This run uses the ASAP7 PDK with modified .lib files. The gates' delay, capacitance and power values were changed, so the results differ from those of the original ASAP7. The other PDK files (.lef, .gds, wire RC) are unchanged.

[config.mk]
export PLATFORM = asap7
export DESIGN_NAME = mem_access_stage_flat
export DESIGN_NICKNAME = d
export VERILOG_FILES = /design/src/rtl/mem_access_stage_if.sv /design/src/rtl/mem_access_stage.sv /design/src/flat_wrapper.sv
export SDC_FILE = /design/constraint.sdc
export NUM_CORES = 1
export LEC_CHECK = 0
export BC_NLDM_LIB_FILES = /design/modified/asap7sc7p5t_AO_RVT_FF_nldm_211120.lib /design/modified/asap7sc7p5t_INVBUF_RVT_FF_nldm_220122.lib /design/modified/asap7sc7p5t_OA_RVT_FF_nldm_211120.lib /design/modified/asap7sc7p5t_SIMPLE_RVT_FF_nldm_211120.lib /design/modified/asap7sc7p5t_SEQ_RVT_FF_nldm_220123.lib
export BUFFER_PORTS_ARGS = -buffer_cell BUFx2_ASAP7_75t_R
export CAP_MARGIN = 20
export CORE_ASPECT_RATIO = 1.75
export CORE_MARGIN = 1.5
export CORE_UTILIZATION = 55
export CORNER = BC
export DETAILED_ROUTE_END_ITERATION = 8
export PLACE_DENSITY = 0.95
export SYNTH_ARGS = -nofsm -noshare
export SYNTH_HDL_FRONTEND = slang
export SYNTH_SLANG_ARGS = --single-unit
[constraint.sdc]
# times in ps, capacitances in fF
create_clock -name clk -period 465 [get_ports clk]
set_input_delay 0 -clock clk [delete_from_list [all_inputs] [get_ports clk]]
set_output_delay 0 -clock clk [all_outputs]
set_load 0.5 [all_outputs]
[src/rtl/mem_access_stage_if.sv]
// Data-memory bus between the MA stage (master) and a variable-latency memory (slave).
// Signals: mem_req/mem_we/mem_addr/mem_wdata out of the stage, mem_ack/mem_rdata back in.
interface mem_access_stage_if #(
  parameter int DATA_W = 16,
  parameter int ADDR_W = 16
);
  logic              mem_req;
  logic              mem_we;
  logic [ADDR_W-1:0] mem_addr;
  logic [DATA_W-1:0] mem_wdata;
  logic              mem_ack;
  logic [DATA_W-1:0] mem_rdata;

  modport master (
    output mem_req, mem_we, mem_addr, mem_wdata,
    input  mem_ack, mem_rdata
  );

  modport slave (
    input  mem_req, mem_we, mem_addr, mem_wdata,
    output mem_ack, mem_rdata
  );
endinterface

[src/rtl/mem_access_stage.sv]
// MA stage: issues loads/stores over req/ack, stalls EX until ack, fills MA pipeline reg.
// Ports: clk, reset_n, *_ex inputs, stall_ma, mem (bus master), *_ma outputs, fwd_* (MA_FWD_EN).
module mem_access_stage #(
  parameter int              DATA_W    = 16,
  parameter int              ADDR_W    = 16,
  parameter int              REG_IDX_W = 5,
  parameter int              CTRL_W    = 4,
  parameter logic [CTRL_W-1:0] LOAD_OP  = 4'b1100,
  parameter logic [CTRL_W-1:0] STORE_OP = 4'b1110
) (
  input  logic                 clk,
  input  logic                 reset_n,
  input  logic                 valid_ex,
  input  logic [CTRL_W-1:0]    control_ex,
  input  logic [DATA_W-1:0]    result_ex,
  input  logic [DATA_W-1:0]    reg_data_ex,
  input  logic [REG_IDX_W-1:0] dest_reg_index_ex,
  input  logic                 dest_reg_write_en_ex,
  output logic                 stall_ma,
  mem_access_stage_if.master   mem,
  output logic                 valid_ma,
  output logic [CTRL_W-1:0]    control_ma,
  output logic [DATA_W-1:0]    result_ma,
  output logic [DATA_W-1:0]    data_ma,
  output logic [REG_IDX_W-1:0] dest_reg_index_ma,
  output logic                 dest_reg_write_en_ma,
  output logic                 fwd_valid,
  output logic [REG_IDX_W-1:0] fwd_index,
  output logic [DATA_W-1:0]    fwd_data
);

  typedef enum logic {IDLE, WAIT} state_t;

  state_t state_q, state_d;

  logic              req_we_q, req_we_d;
  logic [ADDR_W-1:0] req_addr_q, req_addr_d;
  logic [DATA_W-1:0] req_wdata_q, req_wdata_d;

  logic                 valid_q, valid_d;
  logic [CTRL_W-1:0]    control_q, control_d;
  logic [DATA_W-1:0]    result_q, result_d;
  logic [DATA_W-1:0]    data_q, data_d;
  logic [REG_IDX_W-1:0] dest_idx_q, dest_idx_d;
  logic                 dest_we_q, dest_we_d;

  logic              req, we;
  logic [ADDR_W-1:0] addr;
  logic [DATA_W-1:0] wdata;
  logic              is_load, is_store, mem_op;

  assign is_load  = control_ex == LOAD_OP;
  assign is_store = control_ex == STORE_OP;
  // Gated by reset_n so a reset during WAIT drops the request at once.
  assign mem_op   = valid_ex && (is_load || is_store) && reset_n;

  always_comb begin
    state_d     = state_q;
    req_we_d    = req_we_q;
    req_addr_d  = req_addr_q;
    req_wdata_d = req_wdata_q;
    req         = 1'b0;
    we          = 1'b0;
    addr        = '0;
    wdata       = '0;
    unique case (state_q)
      IDLE: begin
        if (mem_op) begin
          req         = 1'b1;
          we          = is_store;
          addr        = result_ex[ADDR_W-1:0];
          wdata       = is_store ? reg_data_ex : '0;
          req_we_d    = we;
          req_addr_d  = addr;
          req_wdata_d = wdata;
          if (!mem.mem_ack) state_d = WAIT;
        end
      end
      WAIT: begin
        req   = 1'b1;
        we    = req_we_q;
        addr  = req_addr_q;
        wdata = req_wdata_q;
        if (mem.mem_ack) state_d = IDLE;
      end
      default: state_d = IDLE;
    endcase
  end

  assign stall_ma      = req && !mem.mem_ack;
  assign mem.mem_req   = req;
  assign mem.mem_we    = we;
  assign mem.mem_addr  = addr;
  assign mem.mem_wdata = wdata;

  always_comb begin
    valid_d    = 1'b0;
    dest_we_d  = 1'b0;
    control_d  = control_q;
    result_d   = result_q;
    data_d     = data_q;
    dest_idx_d = dest_idx_q;
    if (!stall_ma) begin
      valid_d    = valid_ex;
      dest_we_d  = dest_reg_write_en_ex;
      control_d  = control_ex;
      result_d   = result_ex;
      dest_idx_d = dest_reg_index_ex;
      data_d     = (req && !we) ? mem.mem_rdata : '0;
    end
  end

  always_ff @(posedge clk or negedge reset_n) begin
    if (!reset_n) begin
      state_q     <= IDLE;
      req_we_q    <= 1'b0;
      req_addr_q  <= '0;
      req_wdata_q <= '0;
      valid_q     <= 1'b0;
      control_q   <= '0;
      result_q    <= '0;
      data_q      <= '0;
      dest_idx_q  <= '0;
      dest_we_q   <= 1'b0;
    end else begin
      state_q     <= state_d;
      req_we_q    <= req_we_d;
      req_addr_q  <= req_addr_d;
      req_wdata_q <= req_wdata_d;
      valid_q     <= valid_d;
      control_q   <= control_d;
      result_q    <= result_d;
      data_q      <= data_d;
      dest_idx_q  <= dest_idx_d;
      dest_we_q   <= dest_we_d;
    end
  end

  assign valid_ma             = valid_q;
  assign control_ma           = control_q;
  assign result_ma            = result_q;
  assign data_ma              = data_q;
  assign dest_reg_index_ma    = dest_idx_q;
  assign dest_reg_write_en_ma = dest_we_q;

`ifdef MA_FWD_EN
  assign fwd_valid = valid_q && dest_we_q;
  assign fwd_index = dest_idx_q;
  assign fwd_data  = (control_q == LOAD_OP) ? data_q : result_q;
`else
  assign fwd_valid = 1'b0;
  assign fwd_index = '0;
  assign fwd_data  = '0;
`endif

endmodule

[src/flat_wrapper.sv]
// flat-port wrapper written by rule: the top's interface ports become plain ports
module mem_access_stage_flat 
#(
  parameter int              DATA_W    = 16,
  parameter int              ADDR_W    = 16,
  parameter int              REG_IDX_W = 5,
  parameter int              CTRL_W    = 4,
  parameter logic [CTRL_W-1:0] LOAD_OP  = 4'b1100,
  parameter logic [CTRL_W-1:0] STORE_OP = 4'b1110
)
  (clk, reset_n, valid_ex, control_ex, result_ex, reg_data_ex, dest_reg_index_ex, dest_reg_write_en_ex, stall_ma, valid_ma, control_ma, result_ma, data_ma, dest_reg_index_ma, dest_reg_write_en_ma, fwd_valid, fwd_index, fwd_data, mem_mem_req, mem_mem_we, mem_mem_addr, mem_mem_wdata, mem_mem_ack, mem_mem_rdata);
  mem_access_stage_if #(.DATA_W(DATA_W), .ADDR_W(ADDR_W)) mem_i ();
  input  logic clk;
  input  logic reset_n;
  input  logic valid_ex;
  input  logic [CTRL_W-1:0] control_ex;
  input  logic [DATA_W-1:0] result_ex;
  input  logic [DATA_W-1:0] reg_data_ex;
  input  logic [REG_IDX_W-1:0] dest_reg_index_ex;
  input  logic dest_reg_write_en_ex;
  output logic stall_ma;
  output logic valid_ma;
  output logic [CTRL_W-1:0] control_ma;
  output logic [DATA_W-1:0] result_ma;
  output logic [DATA_W-1:0] data_ma;
  output logic [REG_IDX_W-1:0] dest_reg_index_ma;
  output logic dest_reg_write_en_ma;
  output logic fwd_valid;
  output logic [REG_IDX_W-1:0] fwd_index;
  output logic [DATA_W-1:0] fwd_data;
  output wire logic [$bits(mem_i.mem_req)-1:0] mem_mem_req;
  output wire logic [$bits(mem_i.mem_we)-1:0] mem_mem_we;
  output wire logic [$bits(mem_i.mem_addr)-1:0] mem_mem_addr;
  output wire logic [$bits(mem_i.mem_wdata)-1:0] mem_mem_wdata;
  input wire logic [$bits(mem_i.mem_ack)-1:0] mem_mem_ack;
  input wire logic [$bits(mem_i.mem_rdata)-1:0] mem_mem_rdata;
  assign mem_mem_req = mem_i.mem_req;
  assign mem_mem_we = mem_i.mem_we;
  assign mem_mem_addr = mem_i.mem_addr;
  assign mem_mem_wdata = mem_i.mem_wdata;
  assign mem_i.mem_ack = mem_mem_ack;
  assign mem_i.mem_rdata = mem_mem_rdata;
  mem_access_stage #(.DATA_W(DATA_W), .ADDR_W(ADDR_W), .REG_IDX_W(REG_IDX_W), .CTRL_W(CTRL_W), .LOAD_OP(LOAD_OP), .STORE_OP(STORE_OP)) u_core (.clk(clk), .reset_n(reset_n), .valid_ex(valid_ex), .control_ex(control_ex), .result_ex(result_ex), .reg_data_ex(reg_data_ex), .dest_reg_index_ex(dest_reg_index_ex), .dest_reg_write_en_ex(dest_reg_write_en_ex), .stall_ma(stall_ma), .mem(mem_i), .valid_ma(valid_ma), .control_ma(control_ma), .result_ma(result_ma), .data_ma(data_ma), .dest_reg_index_ma(dest_reg_index_ma), .dest_reg_write_en_ma(dest_reg_write_en_ma), .fwd_valid(fwd_valid), .fwd_index(fwd_index), .fwd_data(fwd_data));
endmodule
[asap7_excerpts/config.mk]
# Some lines of asap7/config.mk
# A value set with ?= is a default, which the design's own settings replace.
export DONT_USE_CELLS          = *x1p*_ASAP7* *xp*_ASAP7*
export DONT_USE_CELLS          += SDF* ICG*
export IO_PLACER_H             ?= M4
export IO_PLACER_V             ?= M5
export PLACE_DENSITY ?= 0.60
export MIN_ROUTING_LAYER       ?= M2
export MIN_CLK_ROUTING_LAYER   ?= M4
export MAX_ROUTING_LAYER       ?= M7
[asap7_excerpts/tech.lef]
# Some lines of asap7/lef/asap7_tech_1x_201209.lef
LAYER M1
  TYPE ROUTING ;
  DIRECTION VERTICAL ;
  PITCH 0.036 ;
  WIDTH 0.018 ;
END M1
LAYER M2
  TYPE ROUTING ;
  DIRECTION HORIZONTAL ;
  WIDTH 0.018 ;
  PITCH 0.045 0.036 ;
END M2
LAYER M3
  TYPE ROUTING ;
  DIRECTION VERTICAL ;
  PITCH 0.036 ;
  WIDTH 0.018 ;
END M3
LAYER M4
  TYPE ROUTING ;
  DIRECTION HORIZONTAL ;
  PITCH 0.048 ;
  WIDTH 0.024 ;
END M4
LAYER M5
  TYPE ROUTING ;
  DIRECTION VERTICAL ;
  PITCH 0.048 ;
  WIDTH 0.024 ;
END M5
LAYER M6
  TYPE ROUTING ;
  DIRECTION HORIZONTAL ;
  PITCH 0.064 ;
  WIDTH 0.032 ;
END M6
LAYER M7
  TYPE ROUTING ;
  DIRECTION VERTICAL ;
  PITCH 0.064 ;
  WIDTH 0.032 ;
  TYPE ROUTING ;
  DIRECTION VERTICAL ;
END M7
# Some lines of asap7/lef/asap7sc7p5t_28_R_1x_220121a.lef
SITE asap7sc7p5t
  CLASS CORE ;
  SIZE 0.054 BY 0.270 ;
END asap7sc7p5t
[asap7_excerpts/setRC.tcl]
# Some lines of asap7/setRC.tcl
# Resistance in kohm and capacitance in fF, per um of wire. Final timing uses extracted values instead.
set_layer_rc -layer M2 -resistance 4.62311E-02 -capacitance 1.84542E-01
set_layer_rc -layer M3 -resistance 3.63251E-02 -capacitance 1.53955E-01
set_layer_rc -layer M4 -resistance 2.03083E-02 -capacitance 1.89434E-01
set_layer_rc -layer M5 -resistance 1.93005E-02 -capacitance 1.71593E-01
set_layer_rc -layer M6 -resistance 1.18619E-02 -capacitance 1.76146E-01
set_layer_rc -layer M7 -resistance 1.25311E-02 -capacitance 1.47030E-01
set_wire_rc -signal -resistance 3.23151E-02 -capacitance 1.73323E-01
set_wire_rc -clock -resistance 5.13971E-02 -capacitance 1.44549E-01
[asap7_excerpts/modified/cells.lib]
/* Modified .lib (not the original ASAP7 values) */
/* Excerpt of the modified library that the flow read. It holds, for a selection of cell families,
   the type with the most instances after synthesis (run 1). It also covers part of the worst setup
   path after layout (run 1). Delay tables are given for some arcs of that path, cut to the rows and
   columns near its slews and loads. Where several tables fit an arc's edges, the slowest sets its
   delay; tables that set no delay on this path are left out. The other tables are samples, cut to
   their first index points. All files have the units and conditions of the first. Other cells,
   attributes and tables are omitted. */
/* /design/modified/asap7sc7p5t_AO_RVT_FF_nldm_211120.lib (modified) */
library (asap7sc7p5t_AO_RVT_FF_nldm_211120) {
  delay_model : table_lookup;
  capacitive_load_unit (1,ff);
  leakage_power_unit : "1pW";
  time_unit : "1ps";
  voltage_unit : "1V";
  nom_voltage : 0.77;
  lu_table_template (delay_template_7x7_x1) {
    variable_1 : input_net_transition;
    variable_2 : total_output_net_capacitance;
  }
  power_lut_template (power_template_7x7_x1) {
    variable_1 : input_transition_time;
    variable_2 : total_output_net_capacitance;
  }
  cell (AO21x1_ASAP7_75t_R) {
    area : 0.08748;
    leakage_power () {
      value : 59.0509;
    }
    pin (Y) {
      direction : output;
      function : "(A1 * A2) + (B)";
      internal_power () {
        related_pin : "B";
        when : "(!A1 * !A2)";
        rise_power (power_template_7x7_x1) {
          index_1 ("5, 10, 20");
          index_2 ("0.72, 1.44");
          values ( \
            "0.142002, 0.148682", \
            "0.135183, 0.140681", \
            "0.131191, 0.136174" \
          );
        }
      }
    }
    pin (A1) {
      direction : input;
      capacitance : 0.527007;
    }
    pin (A2) {
      direction : input;
      capacitance : 0.539047;
    }
    pin (B) {
      direction : input;
      capacitance : 0.539294;
    }
  }
  cell (AO32x1_ASAP7_75t_R) {
    area : 0.11664;
    pin (Y) {
      direction : output;
      function : "(A1 * A2 * A3) + (B1 * B2)";
      timing () {
        related_pin : "B1";
        timing_sense : positive_unate;
        timing_type : combinational;
        when : "(A1 * A2 * !A3 * B2)";
        cell_rise (delay_template_7x7_x1) {
          index_1 ("80, 160, 320");
          index_2 ("0.72, 1.44, 2.88");
          values ( \
            "39.7062, 43.5315, 49.8163", \
            "48.663, 52.8823, 59.52", \
            "59.4292, 64.2507, 71.58" \
          );
        }
      }
    }
    pin (A1) {
      direction : input;
      capacitance : 0.472543;
    }
    pin (A2) {
      direction : input;
      capacitance : 0.399276;
    }
    pin (A3) {
      direction : input;
      capacitance : 0.439831;
    }
    pin (B1) {
      direction : input;
      capacitance : 0.413023;
    }
    pin (B2) {
      direction : input;
      capacitance : 0.376626;
    }
  }
  cell (AOI21x1_ASAP7_75t_R) {
    area : 0.11664;
    pin (Y) {
      direction : output;
      function : "(!A1 * !B) + (!A2 * !B)";
      timing () {
        related_pin : "B";
        timing_sense : negative_unate;
        timing_type : combinational;
        when : "(A1 * !A2)";
        cell_fall (delay_template_7x7_x1) {
          index_1 ("80, 160");
          index_2 ("1.44, 2.88");
          values ( \
            "21.909, 29.3641", \
            "27.8164, 37.8828" \
          );
        }
      }
    }
    pin (A1) {
      direction : input;
      capacitance : 1.05382;
    }
    pin (A2) {
      direction : input;
      capacitance : 0.926304;
    }
    pin (B) {
      direction : input;
      capacitance : 1.05538;
    }
  }
}
/* /design/modified/asap7sc7p5t_INVBUF_RVT_FF_nldm_220122.lib (modified) */
library (asap7sc7p5t_INVBUF_RVT_FF_nldm_211120) {
  lu_table_template (delay_template_7x7_x1) {
    variable_1 : input_net_transition;
    variable_2 : total_output_net_capacitance;
  }
  power_lut_template (power_template_7x7_x1) {
    variable_1 : input_transition_time;
    variable_2 : total_output_net_capacitance;
  }
  cell (BUFx2_ASAP7_75t_R) {
    area : 0.0729;
    leakage_power () {
      value : 32.1821;
    }
    pin (Y) {
      direction : output;
      function : "A";
      timing () {
        related_pin : "A";
        timing_sense : positive_unate;
        timing_type : combinational;
        cell_rise (delay_template_7x7_x1) {
          index_1 ("10, 20");
          index_2 ("1.44, 2.88");
          values ( \
            "13.6562, 15.8478", \
            "16.2523, 18.4302" \
          );
        }
      }
      internal_power () {
        related_pin : "A";
        rise_power (power_template_7x7_x1) {
          index_1 ("5, 10");
          index_2 ("1.44, 2.88");
          values ( \
            "0.290646, 0.30391", \
            "0.281946, 0.293496" \
          );
        }
      }
    }
    pin (A) {
      direction : input;
      capacitance : 0.582812;
    }
  }
  cell (INVx1_ASAP7_75t_R) {
    area : 0.04374;
    leakage_power () {
      value : 17.2866;
    }
    pin (Y) {
      direction : output;
      function : "!A";
    }
    pin (A) {
      direction : input;
      capacitance : 0.642693;
    }
  }
  cell (INVx2_ASAP7_75t_R) {
    area : 0.05832;
    pin (Y) {
      direction : output;
      function : "!A";
      timing () {
        related_pin : "A";
        timing_sense : negative_unate;
        timing_type : combinational;
        cell_rise (delay_template_7x7_x1) {
          index_1 ("40, 80");
          index_2 ("11.52, 23.04, 46.08");
          values ( \
            "37.3224, 56.2168, 93.4116", \
            "50.2547, 73.116, 110.64" \
          );
        }
      }
    }
    pin (A) {
      direction : input;
      capacitance : 1.24122;
    }
  }
}
/* /design/modified/asap7sc7p5t_OA_RVT_FF_nldm_211120.lib (modified) */
library (asap7sc7p5t_OA_RVT_FF_nldm_211120) {
  lu_table_template (delay_template_7x7_x1) {
    variable_1 : input_net_transition;
    variable_2 : total_output_net_capacitance;
  }
  cell (OA21x2_ASAP7_75t_R) {
    area : 0.10206;
    leakage_power () {
      value : 60.3804;
    }
    pin (Y) {
      direction : output;
      function : "(A1 * B) + (A2 * B)";
      timing () {
        related_pin : "A1";
        timing_sense : positive_unate;
        timing_type : combinational;
        cell_rise (delay_template_7x7_x1) {
          index_1 ("5, 10, 20");
          index_2 ("1.44, 2.88");
          values ( \
            "16.5691, 19.25", \
            "18.1173, 20.7988", \
            "21.0857, 23.7396" \
          );
        }
      }
    }
    pin (A1) {
      direction : input;
      capacitance : 0.581256;
    }
    pin (A2) {
      direction : input;
      capacitance : 0.609581;
    }
    pin (B) {
      direction : input;
      capacitance : 0.598142;
    }
  }
}
/* /design/modified/asap7sc7p5t_SIMPLE_RVT_FF_nldm_211120.lib (modified) */
library (asap7sc7p5t_SIMPLE_RVT_FF_nldm_250407) {
  lu_table_template (delay_template_7x7) {
    variable_1 : input_net_transition;
    variable_2 : total_output_net_capacitance;
  }
  cell (AND2x2_ASAP7_75t_R) {
    area : 0.08748;
    cell_leakage_power : 48.4364;
    leakage_power () {
      value : 48.4364;
    }
    pin (Y) {
      direction : output;
      function : "(A * B)";
      timing () {
        related_pin : "A";
        timing_sense : positive_unate;
        timing_type : combinational;
        cell_rise (delay_template_7x7) {
          index_1 ("5, 10");
          index_2 ("1.44, 2.88");
          values ( \
            "20.2305, 23.6946", \
            "21.5809, 25.0416" \
          );
        }
      }
    }
    pin (A) {
      direction : input;
      capacitance : 0.486353;
    }
    pin (B) {
      direction : input;
      capacitance : 0.496229;
    }
  }
  cell (NAND2x1_ASAP7_75t_R) {
    area : 0.08748;
    cell_leakage_power : 35.0509;
    leakage_power () {
      value : 35.0509;
    }
    pin (Y) {
      direction : output;
      function : "(!A) + (!B)";
      timing () {
        related_pin : "A";
        timing_sense : negative_unate;
        timing_type : combinational;
        cell_rise (delay_template_7x7) {
          index_1 ("5, 10");
          index_2 ("0.72, 1.44, 2.88");
          values ( \
            "10.8569, 13.6601, 19.109", \
            "13.1516, 15.9715, 21.4575" \
          );
        }
      }
    }
    pin (A) {
      direction : input;
      capacitance : 1.06819;
    }
    pin (B) {
      direction : input;
      capacitance : 1.06974;
    }
  }
  cell (NOR2x2_ASAP7_75t_R) {
    area : 0.1458;
    cell_leakage_power : 51.379;
    leakage_power () {
      value : 51.379;
    }
    pin (Y) {
      direction : output;
      function : "(!A * !B)";
      timing () {
        related_pin : "B";
        timing_sense : negative_unate;
        timing_type : combinational;
        cell_rise (delay_template_7x7) {
          index_1 ("20, 40, 80, 160");
          index_2 ("23.04, 46.08");
          values ( \
            "43.262, 76.1958", \
            "50.4363, 83.2508", \
            "64.1904, 97.799", \
            "83.7686, 125.32" \
          );
        }
      }
    }
    pin (A) {
      direction : input;
      capacitance : 1.77098;
    }
    pin (B) {
      direction : input;
      capacitance : 1.87033;
    }
  }
  cell (TIEHIx1_ASAP7_75t_R) {
    area : 0.04374;
    cell_leakage_power : 0.605392;
    leakage_power () {
      value : 0.605392;
    }
    pin (H) {
      direction : output;
      function : "1";
    }
  }
}
/* /design/modified/asap7sc7p5t_SEQ_RVT_FF_nldm_220123.lib (modified) */
library (asap7sc7p5t_SEQ_RVT_FF_nldm_220123) {
  lu_table_template (delay_template_7x7) {
    variable_1 : input_net_transition;
    variable_2 : total_output_net_capacitance;
  }
  power_lut_template (passive_power_template_7x1) {
    variable_1 : input_transition_time;
  }
  cell (DFFASRHQNx1_ASAP7_75t_R) {
    area : 0.37908;
    leakage_power () {
      value : 133.47;
    }
    pin (QN) {
      direction : output;
      function : "IQN";
      timing () {
        related_pin : "CLK";
        timing_sense : non_unate;
        timing_type : rising_edge;
        cell_fall (delay_template_7x7) {
          index_1 ("10, 20");
          index_2 ("1.44, 2.88, 5.76, 11.52");
          values ( \
            "68.8438, 79.203, 94.9968, 120.475", \
            "73.4292, 83.8025, 99.5972, 125.07" \
          );
        }
      }
    }
    pin (CLK) {
      direction : input;
      capacitance : 0.523278;
      internal_power () {
        when : "(!D * !RESETN * !SETN * !QN)";
        rise_power (passive_power_template_7x1) {
          index_1 ("5, 10, 20");
          values ( \
            "0.51513, 0.507676, 0.500457" \
          );
        }
      }
    }
    pin (D) {
      direction : input;
      capacitance : 0.648366;
    }
    pin (RESETN) {
      direction : input;
      capacitance : 0.835025;
    }
    pin (SETN) {
      direction : input;
      capacitance : 1.21104;
    }
    ff (IQN,IQNN) {
      clear : "!SETN";
      clocked_on : "CLK";
      next_state : "!D";
      preset : "!RESETN";
    }
  }
}
The following results are with the modified .lib, not the original.
* Use of the excerpt's cells after synthesis (run 1) *
cells by type
  library cell      number  area (um2)
  INVx1             79      3.455
  DFFASRHQNx1       77      29.189
  BUFx2             67      4.884
  AO21x1            59      5.161
  AO32x1            32      3.732
  OA21x2            27      2.756
  AND2x2            17      1.487
  NOR2x2            1       0.146
  AOI21x1           1       0.117
  NAND2x1           1       0.087
  INVx2             1       0.058
  TIEHIx1           1       0.044
  other types (11)  33      3.907
  all cells         396     55.025

* Slew, load and delay along the final worst setup path (run 1) *
Extracted parasitics: loads include the wires, and delays are computed at the effective capacitance, not at the whole load.

launch
  path type = reg-to-reg
  clock arrival at the launching flip-flop = 44.2 ps

arcs
  library cell  pins       edge in and out  wire delay to the input (ps)  slew at the input (ps)  load capacitance (fF)  cell delay (ps)
  DFFASRHQNx1   CLK -> QN  rise -> fall     0.0                           16.6                    5.74                   97.6
  INVx2         A -> Y     fall -> rise     0.2                           67.9                    23.66                  65.5
  AOI21x1       B -> Y     rise -> fall     7.8                           107.1                   2.73                   31.3
  NOR2x2        B -> Y     fall -> rise     0.2                           42.0                    29.17                  56.5
  AO32x1        B1 -> Y    rise -> rise     8.4                           116.9                   1.04                   45.6
  BUFx2         A -> Y     rise -> rise     0.2                           18.8                    1.30                   15.7

at the end point
  arrival = 373.4 ps
  data required time = 489.1 ps
  setup slack = 115.7 ps

The following results are with the modified .lib, not the original.
==> flow_summary_export.csv, run 1 <==
group,metric,value,unit
run_status,status,"completed",
pwr,p_sw,158,uW
pwr,irDropWorstVdd,0.00279,V
placed_design,routabilityCongestion,0.551,
placed_design,dp_cells,654,
die,start_util,56.6,%
setup_path,crit_fanout,43,
clocking,postCtsSetupRepairBufs,0,
setup_path,crit_path_end_kind,"register",
die,pin_count,162,
pwr,pwr_density_cell,8240,mW/mm2
global_route,gr-usage-m4,3.55,%
global_route,grt_use_m2,20.7,%
logic_synthesis,synth_area_leaders,"DFFASRHQNx1 (53%), AO21x1 (9.4%), BUFx2 (8.9%)",
placed_design,io_buffer_count,139,
clocking,clk_latency,44,ps
logic_synthesis,synth_area_per_cell,0.139,um2
setup_path,cp_data_arrival_time,373,ps
logic_synthesis,synthAdderAreaFrac,0,%
pwr,leakage,0.0207,uW
detailed_routing,antenna_left,0,
detailed_routing,drt_iter0_markers,154,
pwr,pwr-share-comb,23.2,%
logic_synthesis,yosysWarnings,1,
layout,nets,843,
clocking,cts.sinks,77,
setup_path,worstPathRequired,489,ps
layout,nFillCells,349,
die,core,97.3,um2
detailed_routing,drcViolationCount,0,
layout,drive_gt1_share,54.3,%
timing,rsz0062_at_grt,"no",
timing,finalHoldViolations,0,
timing,fin_skew,2.67,ps
global_route,grt_max_degree,64,
logic_synthesis,syn_area,55.0,um2
pwr,internal-power,533,uW
logic_synthesis,synthCells,396,
global_route,grt_first_pass_wirelength,2.46,mm
min_path,hold_path.class,"primary input to register",
layout,area_growth,52.1,%
setup_path,crit_path_start_kind,"register",
placed_design,hpwl,1.03,mm
run,cap_violations,0,
setup_path,path_class,"register to register",
pwr,p_clk_share,27.6,%
timing,fin_tns_setup,0,ps
logic_synthesis,synth_top_area_share,53.0,%
global_route,grt_pass1_vias,4755,
pwr,seqPwrFrac,49.2,%
timing,relSlewSlack,34.6,%
clocking,clockRootBuffer,"BUFx4",
layout,fin_cells,882,
global_route,overflow,0,
pwr,p_sw_share,22.8,%
logic_synthesis,ys_types,23,
detailed_routing,dr.pass1.iters,4,
clocking,cts.path.max_buffers,2,
global_route,grt_use_m3,25.6,%
timing,timing.final.crit_share,75.1,%
timing,tightest_slew,209,ps
detailed_routing,vias,5493,
timing,post-route-min-period,349,ps
timing,setup-violations-final,0,
timing,finalMaxSlewViolations,0,
detailed_routing,wl_per_cell,2.02,um
die,dieArea,171,um2
logic_synthesis,synth-simple-area-share,4.29,%
logic_synthesis,yosysTopAreaCell,"DFFASRHQNx1",
timing,fmax,2.86,GHz
logic_synthesis,ys_seq_area_share,53.0,%
die,rows,48,
die,fp.dieH,16.2,um
detailed_routing,routed_wl,1.78,mm
global_route,global_route.peak_usage_layer,"M3",
clocking,numCtsBuffers,9,
detailed_routing,vias_per_cell,6.23,
logic_synthesis,synth_comb_area_leader,"compound AO/OA/AOI/OAI gates",
clocking,htree_levels,3,
global_route,track_usage,11.3,%
logic_synthesis,synth-compound-area-share,25.6,%
logic_synthesis,synthXorXnorAreaFrac,0,%
clocking,cts_tree,"done",
logic_synthesis,ys_ff_latch,77,
clocking,path_clk_slew,17,ps
layout,num_antenna_cells,0,
die,die_x,10.6,um
flip-flops by register name, summed over array words and instances, names as in the netlist:
| name | count |
|---|---|
| u_core.result_ma | 16 |
| u_core.valid_ma | 1 |
| u_core.req_addr_q | 16 |
| u_core.req_wdata_q | 16 |
| u_core.data_ma | 16 |
| u_core.dest_reg_index_ma | 5 |
| u_core.state_q | 1 |
| u_core.dest_reg_write_en_ma | 1 |
| u_core.control_ma | 4 |
| u_core.req_we_q | 1 |
layer usage:
layer / part of all wire, % / wire length, um
M7: 0 / 0
M6: 0 / 0
M5: 6.3 / 112
M4: 13 / 238
M3: 54 / 970
M2: 26 / 463
kinds of logic (layout without fill, tap and decap cells):
logic type,Yosys count,after routing
flip-flops,77,77
buffers and inverters,156,449
other,2,99
AND/OR/NAND/NOR,25,25
AO/OA/AOI/OAI,136,136
timing repair:
item | 4_1_cts | 5_1_grt
gates resized for setup | 0 | 0
hold buffers | 137 | 75
endpoints found under the hold margin | 148 | 57
metrics by stage:
stage | instance area (um2) | worst slack (ps) | utilization (%) | hold slack, ps | total power (uW)
after floorplan | 59.3 | 218 | - | -27.7 | 417
after global placement | 66.6 | 158 | 68.5 | -9.19 | 445
after detailed placement | 66.6 | 149 | 68.5 | -9.15 | 448
after CTS | 78.3 | 133 | 80.4 | -27.4 | 665
after global routing | 83.7 | 113 | 86.1 | 0.665 | 702
final | 83.7 | 116 | 86.1 | 0.580 | 690
synthesized netlist by cell type:
cell type	instances
NOR2x2	1
TIEHIx1	1
AND4x2	1
AO32x1	32
NAND2x1	1
BUFx2	67
OA21x2	27
AND3x2	1
INVx2	1
AND4x1	1
TIELOx1	1
AND3x1	2
AND2x4	1
DFFASRHQNx1	77
AO21x2	1
AOI21x1	1
BUFx3	7
AND2x2	17
AO21x1	59
AO22x1	8
AO22x2	8
BUFx6f	2
INVx1	79
placed cells by master (no fill, tap or decap), types with 2 or more instances in the layout:
cell type    instances
BUFx2              355
INVx1               79
DFFASRHQNx1         77
TIEHIx1             77
AO21x1              59
AO32x1              32
OA21x2              27
TIELOx1             22
AND2x2              17
BUFx4                9
AO22x2               8
AO22x1               8
AND3x1               2
BUFx4f               2
BUFx3                2
worst paths after layout:
kind	startpoint	end	slack, ps	depth (start not counted)
min	mem_mem_rdata[6]	u_core.data_ma[6]	0.6	5
min in group asynchronous	reset_n	u_core.req_addr_q[13]	1	5
max in group asynchronous	reset_n	u_core.dest_reg_index_ma[3]	415	5
min reg2reg	u_core.req_addr_q[3]	u_core.req_addr_q[3]	74	2
max reg2reg	u_core.state_q	u_core.data_ma[14]	116	5
max	u_core.state_q	u_core.data_ma[14]	116	5
worst max-delay path, stage by stage (launching register included):
cell and delay (ps):
DFFASRHQNx1 98, INVx2 66, AOI21x1 31, NOR2x2 56, AO32x1 46, BUFx2 16
power by group through the flow:
stage | clock [uW] | sequential (uW) | combinational [uW]
finish | 190 | 339 | 160
floorplan | 0 | 345 | 71.9
CTS | 189 | 339 | 137
detailed placement | 0 | 346 | 102
global placement | 0 | 346 | 99.3
global route | 196 | 340 | 166
layout make-up:
| class | count | area (um2) | area share [%] |
|---|---|---|---|
| Clock buffer | 16 | 1.68 | 2.00 |
| Inverter | 80 | 3.51 | 4.20 |
| Multi-Input combinational cell | 161 | 16.4 | 19.6 |
| Sequential cell | 77 | 29.2 | 34.9 |
| Tap cell | 96 | 2.80 | 3.34 |
| Tie cell | 99 | 4.33 | 5.17 |
| Timing Repair Buffer | 353 | 25.8 | 30.8 |
Power figures use the tool's default switching activity.
==> run 2, diff against run 1 <==
--- a/config.mk
+++ b/config.mk
@@ -5,15 +5,16 @@
 export SDC_FILE = /design/constraint.sdc
 export NUM_CORES = 1
 export LEC_CHECK = 0
+export ABC_AREA = 1
 export BC_NLDM_LIB_FILES = /design/modified/asap7sc7p5t_AO_RVT_FF_nldm_211120.lib /design/modified/asap7sc7p5t_INVBUF_RVT_FF_nldm_220122.lib /design/modified/asap7sc7p5t_OA_RVT_FF_nldm_211120.lib /design/modified/asap7sc7p5t_SIMPLE_RVT_FF_nldm_211120.lib /design/modified/asap7sc7p5t_SEQ_RVT_FF_nldm_220123.lib
 export BUFFER_PORTS_ARGS = -buffer_cell BUFx2_ASAP7_75t_R
 export CAP_MARGIN = 20
 export CORE_ASPECT_RATIO = 1.75
 export CORE_MARGIN = 1.5
-export CORE_UTILIZATION = 55
+export CORE_UTILIZATION = 47
 export CORNER = BC
 export DETAILED_ROUTE_END_ITERATION = 8
-export PLACE_DENSITY = 0.95
+export PLACE_DENSITY = 0.88
 export SYNTH_ARGS = -nofsm -noshare
 export SYNTH_HDL_FRONTEND = slang
 export SYNTH_SLANG_ARGS = --single-unit
==> constraint.sdc (replaced) <==
# times in ps, capacitances in fF
create_clock -name clk -period 320 [get_ports clk]
set_input_delay 0 -clock clk [delete_from_list [all_inputs] [get_ports clk]]
set_output_delay 0 -clock clk [all_outputs]
set_load 0.5 [all_outputs]
The following results are with the modified .lib, not the original.
==> flow_summary_export.csv, run 2 <==
group,metric,value,unit
run_status,status,"finished, violations left",
run_status,violations,"hold timing",
logic_synthesis,synthCells,423,
die,dieArea,214,um2
setup_path,slowest_stage,"DFFASRHQNx1",
layout,area_growth,53.0,%
min_path,hold_path.class,"primary input to register",
logic_synthesis,synth_area_per_cell,0.148,um2
logic_synthesis,ys_ff_latch,77,
placed_design,io_buffer_count,139,
logic_synthesis,ys_types,21,
logic_synthesis,syn_area,62.5,um2
setup_path,crit_fanout,20,
logic_synthesis,synth_ff_type,"DFFASRHQNx1",
setup_path,worstPathRequired,320,ps
clocking,cts_resized,0,
global_route,grt_use_m3,20.5,%
global_route,grt_max_degree,65,
clocking,cts.sinks,77,
clocking,cts_tree,"done",
detailed_routing,vias,5474,
logic_synthesis,yosysMostFrequentCell,"DFFASRHQNx1",
timing,tightest_slew,147,ps
placed_design,routabilityCongestion,0.530,
detailed_routing,drt_iter0_markers,115,
timing,fin_tns_setup,0,ps
timing,fin_skew,3.46,ps
clocking,clk_latency,45,ps
setup_path,crit_path_end_kind,"output pin",
setup_path,critical_path.top_delay_family,"flip-flops",
global_route,overflow,0,
setup_path,crit_path_start_kind,"register",
clocking,htree_levels,3,
setup_path,path_buf_inv,2,
layout,final_cell_mix,"BUFx2 (372), DFFASRHQNx1 (77), TIEHIx1 (77)",
layout,fin_cells,982,
layout,multi_input_area,24.7,um2
setup_path,slowest_delay,98,ps
detailed_routing,wl_per_cell,1.76,um
global_route,global_route.peak_usage_layer,"M3",
pwr,pwr_density_cell,12100,mW/mm2
die,core,131,um2
global_route,grt_pass1_vias,5078,
layout,fin_util,72.8,%
timing,hold_slack,-0.173,ps
layout,final_common_cell,"BUFx2",
layout,drive_gt1_share,49.8,%
timing,fmax,3.25,GHz
global_route,gr-usage-m4,3.45,%
global_route,track_usage,8.93,%
timing,finalHoldViolations,1,
run,cap_violations,0,
detailed_routing,vias_per_cell,5.57,
pwr,leakage,0.0221,uW
layout,nets,927,
clocking,postCtsSetupRepairBufs,0,
timing,setup-violations-final,0,
setup_path,cp_data_arrival_time,308,ps
layout,nFillCells,591,
logic_synthesis,ys_top_cells_by_count,"DFFASRHQNx1 (77), INVx1 (73), OAI21x1 (60)",
die,start_util,47.6,%
global_route,grt_first_pass_wirelength,2.49,mm
timing,post-route-min-period,308,ps
timing,finalMaxSlewViolations,0,
pwr,irDropWorstVdd,0.00385,V
layout,ff_latch_area,29.2,um2
logic_synthesis,ys_seq_area_share,46.7,%
detailed_routing,drcViolationCount,0,
placed_design,hpwl,1.10,mm
clocking,cts.path.max_buffers,2,
detailed_routing,antenna_left,0,
logic_synthesis,synth_top_area_share,46.7,%
detailed_routing,dr.pass1.iters,4,
clocking,clockRootBuffer,"BUFx4",
detailed_routing,routed_wl,1.73,mm
die,rows,56,
logic_synthesis,yosysWarnings,1,
timing,timing.final.crit_share,96.3,%
die,die_x,11.7,um
timing,relSlewSlack,53.9,%
setup_path,crit_chain,"NAND3x1, OR2x2, BUFx6f, OAI22x1, BUFx2",
clocking,path_clk_slew,19,ps
die,fp.dieH,18.3,um
logic_synthesis,synth_area_leaders,"DFFASRHQNx1 (47%), OAI21x1 (11%), OAI22x1 (7.5%)",
die,pin_count,162,
global_route,grt_use_m2,15.7,%
logic_synthesis,yosysTopAreaCell,"DFFASRHQNx1",
timing,rsz0062_at_grt,"no",
setup_path,path_class,"register to output pin",
layout,num_antenna_cells,0,
placed_design,dp_cells,733,
clocking,numCtsBuffers,9,
logic_synthesis,async_reset_ff_share,100,%
run 2: cell type report:
| class | count | area share (%) |
|---|---|---|
| multi-input cells | 212 | 25.8 |
| well taps | 112 | 3.41 |
| clock buffers | 12 | 1.75 |
| inverters | 84 | 4.01 |
| flip-flops and latches | 77 | 30.5 |
| clock inverters | 4 | 0.411 |
| tie cells | 99 | 4.52 |
| repair buffers | 382 | 29.6 |
run 2: path summary, 6_finish.rpt:
kind | startpoint | cells past startpoint | slack, ps | endpoint
setup / recovery | u_core.state_q | 5 | 12 | mem_mem_wdata[14]
hold / removal | control_ex[2] | 6 | -0.2 | u_core.control_ma[2]
setup reg to reg | u_core.state_q | 7 | 42 | u_core.result_ma[6]
hold reg to reg | u_core.control_ma[0] | 1 | 58 | u_core.control_ma[0]
max in group asynchronous | reset_n | 5 | 271 | u_core.req_wdata_q[3]
min in group asynchronous | reset_n | 6 | 5 | u_core.req_we_q
run 2: timing repair:
item | 4_1_cts | 5_1_grt
hold buffers | 152 | 81
hold endpoints to repair | 114 | 36
setup endpoints to repair | 0 | 0
run 2: stage by stage:
step / setup slack (ps) / instance area [um2] / total power [uW]
6_report: 11.9 / 95.7 / 1160
5_1_grt: 1.95 / 95.7 / 1180
4_1_cts: 16.1 / 89.8 / 1120
3_5_place_dp: 67.0 / 76.6 / 731
3_3_place_gp: 60.7 / 76.5 / 726
2_1_floorplan: 120 / 66.8 / 676
run 2: kinds of logic after synthesis:
logic type / synth area share (%)
buf+inv: 13.7
simple gates: 20.7
compound gates: 18.8
flops: 46.7
other cells: 0.140
run 2: routing by layer:
metal / wire length (um) / vias to the layer above
M2: 511 / 2897
M1: - / 2066
M3: 936 / 397
M7: 0 / -
M6: 0 / 0
M5: 113 / 0
M4: 165 / 114
run 2: tightest hold or removal path, delay by kind of cell:
kind / cells / cell delay, ps
simple gates: 1 / 10
compound gates: 1 / 5
buf+inv: 4 / 52
run 2: where the power goes:
group | internal [uW] | total [uW] | switching, uW
logic | 159 | 262 | 103
clock network | 181 | 325 | 144
registers | 524 | 568 | 43.5
==> run 3, diff against run 2 <==
--- a/config.mk
+++ b/config.mk
@@ -11,10 +11,10 @@
 export CAP_MARGIN = 20
 export CORE_ASPECT_RATIO = 1.75
 export CORE_MARGIN = 1.5
-export CORE_UTILIZATION = 47
+export CORE_UTILIZATION = 25
 export CORNER = BC
 export DETAILED_ROUTE_END_ITERATION = 8
-export PLACE_DENSITY = 0.88
+export PLACE_DENSITY = 0.58
 export SYNTH_ARGS = -nofsm -noshare
 export SYNTH_HDL_FRONTEND = slang
 export SYNTH_SLANG_ARGS = --single-unit
==> constraint.sdc (replaced) <==
# times in ps, capacitances in fF
create_clock -name clk -period 265 [get_ports clk]
set_input_delay 0 -clock clk [delete_from_list [all_inputs] [get_ports clk]]
set_output_delay 0 -clock clk [all_outputs]
set_load 0.5 [all_outputs]
The following results are with the modified .lib, not the original.
==> flow_summary_export.csv, run 3 (same netlist as run 2, synthesis figures left out) <==
group,metric,value,unit
run_status,status,"completed",
layout,num_antenna_cells,0,
clocking,cts_tree,"done",
setup_path,crit_chain,"BUFx3, INVx2, NOR2x2, BUFx12f, NAND2x2, OAI21x1, BUFx2",
timing,relSlewSlack,56.1,%
detailed_routing,wl_m4,108,um
timing,fin_skew,1.83,ps
min_path,hold_path.class,"primary input to asynchronous set/reset pin",
clocking,numCtsBuffers,9,
clocking,htree_levels,3,
die,core,248,um2
layout,area_growth,56.5,%
die,start_util,25.2,%
setup_path,critical_path.top_delay_family,"buffers and inverters",
placed_design,hpwl,1.14,mm
pwr,power,1330,uW
layout,ff_latch_area,29.2,um2
layout,nets,938,
placed_design,post-place-ws,35.6,ps
timing,fmax,4.04,GHz
placed_design,io_buffer_count,139,
timing,timing.final.crit_share,93.4,%
timing,rsz0062_at_grt,"no",
detailed_routing,vias,5205,
detailed_routing,dr.pass1.iters,3,
global_route,grt_first_pass_wirelength,2.49,mm
layout,drive_gt1_share,50.3,%
setup_path,crit_fanout,24,
die,rows,77,
die,fp.dieH,23.9,um
setup_path,slowest_stage,"DFFASRHQNx1",
setup_path,cp_data_arrival_time,247,ps
clocking,clk_latency,45,ps
layout,multi_input_area,24.8,um2
setup_path,path_class,"register to output pin",
timing,fin_ws,17.6,ps
clocking,cts.sinks,77,
setup_path,crit_path_end_kind,"output pin",
setup_path,r2r-start,"u_core.state_q",
layout,final_common_cell,"BUFx2",
timing,finalMaxSlewViolations,0,
setup_path,worstPathRequired,265,ps
timing,post-route-min-period,247,ps
detailed_routing,antenna_left,0,
detailed_routing,drt_iter0_markers,47,
die,die_x,15.0,um
run,cap_violations,0,
setup_path,crit_path_start_kind,"register",
die,pin_count,162,
timing,finalHoldViolations,0,
setup_path,crit_start,"u_core.state_q",
clocking,cts.path.max_buffers,2,
global_route,grt_pass1_vias,4954,
clocking,clockRootBuffer,"BUFx4",
timing,tightest_slew,140,ps
detailed_routing,wl_m2,560,um
pwr,leakage,0.0225,uW
global_route,track_usage,5.53,%
timing,fin_tns_setup,0,ps
global_route,overflow,0,
detailed_routing,vias_per_cell,5.03,
global_route,grt_max_degree,41,
placed_design,routabilityCongestion,0.529,
setup_path,path_buf_inv,4,
detailed_routing,wl_per_cell,1.59,um
die,dieArea,358,um2
layout,final_cell_mix,"BUFx2 (381), DFFASRHQNx1 (77), TIEHIx1 (77)",
layout,fin_util,39.4,%
pwr,irDropWorstVdd,0.00353,V
detailed_routing,routed_wl,1.65,mm
layout,nFillCells,1236,
detailed_routing,drcViolationCount,0,
detailed_routing,dr_wl_m3,882,um
setup_path,slowest_delay,65,ps
pwr,pwr_density_cell,13600,mW/mm2
clocking,path_clk_slew,18,ps
timing,setup-violations-final,0,
run 3: area by class of cell:
cell class / count / area share (%)
repair buffers: 393 / 30.2
flip-flops and latches: 77 / 29.8
multi-input cells: 212 / 25.4
well taps: 154 / 4.59
tie cells: 99 / 4.42
inverters: 84 / 3.92
clock buffers: 15 / 1.68
run 3: worst register-to-register path, stage delays in order (launching register included):
cell and delay, ps:
DFFASRHQNx1 66, BUFx3 18, INVx2 12, OAI21x1 21, BUFx24 26, NAND2x1 29, BUFx2 17, OAI21x1 6
BUFx2 15
run 3: where the power goes:
group / switching [uW] / leakage (uW) / internal, uW / total, uW
registers: 49.7 / 0.00612 / 634 / 684
clock network: 152 / 0.000467 / 184 / 337
logic: 120 / 0.0159 / 191 / 311
total: 321 / 0.0225 / 1010 / 1330
run 3: worst paths after layout:
| kind | slack [ps] | endpoint | cells past startpoint |
|---|---|---|---|
| worst max register to register | 36 | u_core.dest_reg_index_ma[4] | 8 |
| min in group clk | 2 | u_core.req_addr_q[14] | 6 |
| worst min-delay path | 0.2 | u_core.dest_reg_index_ma[0] | 6 |
| worst min register to register | 59 | u_core.result_ma[9] | 1 |
| worst max-delay path | 18 | mem_mem_addr[8] | 7 |
| max in group asynchronous | 143 | u_core.control_ma[0] | 8 |
run 3: layer usage:
metal / share of wire [%] / global-route usage [%]
M2: 34 / 9.99
M7: 0 / 0
M3: 53 / 12.2
M5: 5.9 / 2.54
M4: 6.5 / 2.25
M6: 0 / 0
run 3: per-stage QoR:
step	instance area [um2]	std cells	hold slack, ps
2_1_floorplan	66.8	520	-27.7
3_3_place_gp	78.3	777	-8.14
3_5_place_dp	78.3	777	-8.14
4_1_cts	91.7	953	-36.3
5_1_grt	97.9	1034	-0.180
6_report	97.9	1034	0.245
run 3: timing repair:
action,in CTS,in global routing
gates resized for setup,0,3
pin swaps,0,1
gates cloned,0,0
hold buffers,160,80
setup endpoints to repair,29,19
setup buffers,1,1
hold endpoints to repair,121,33
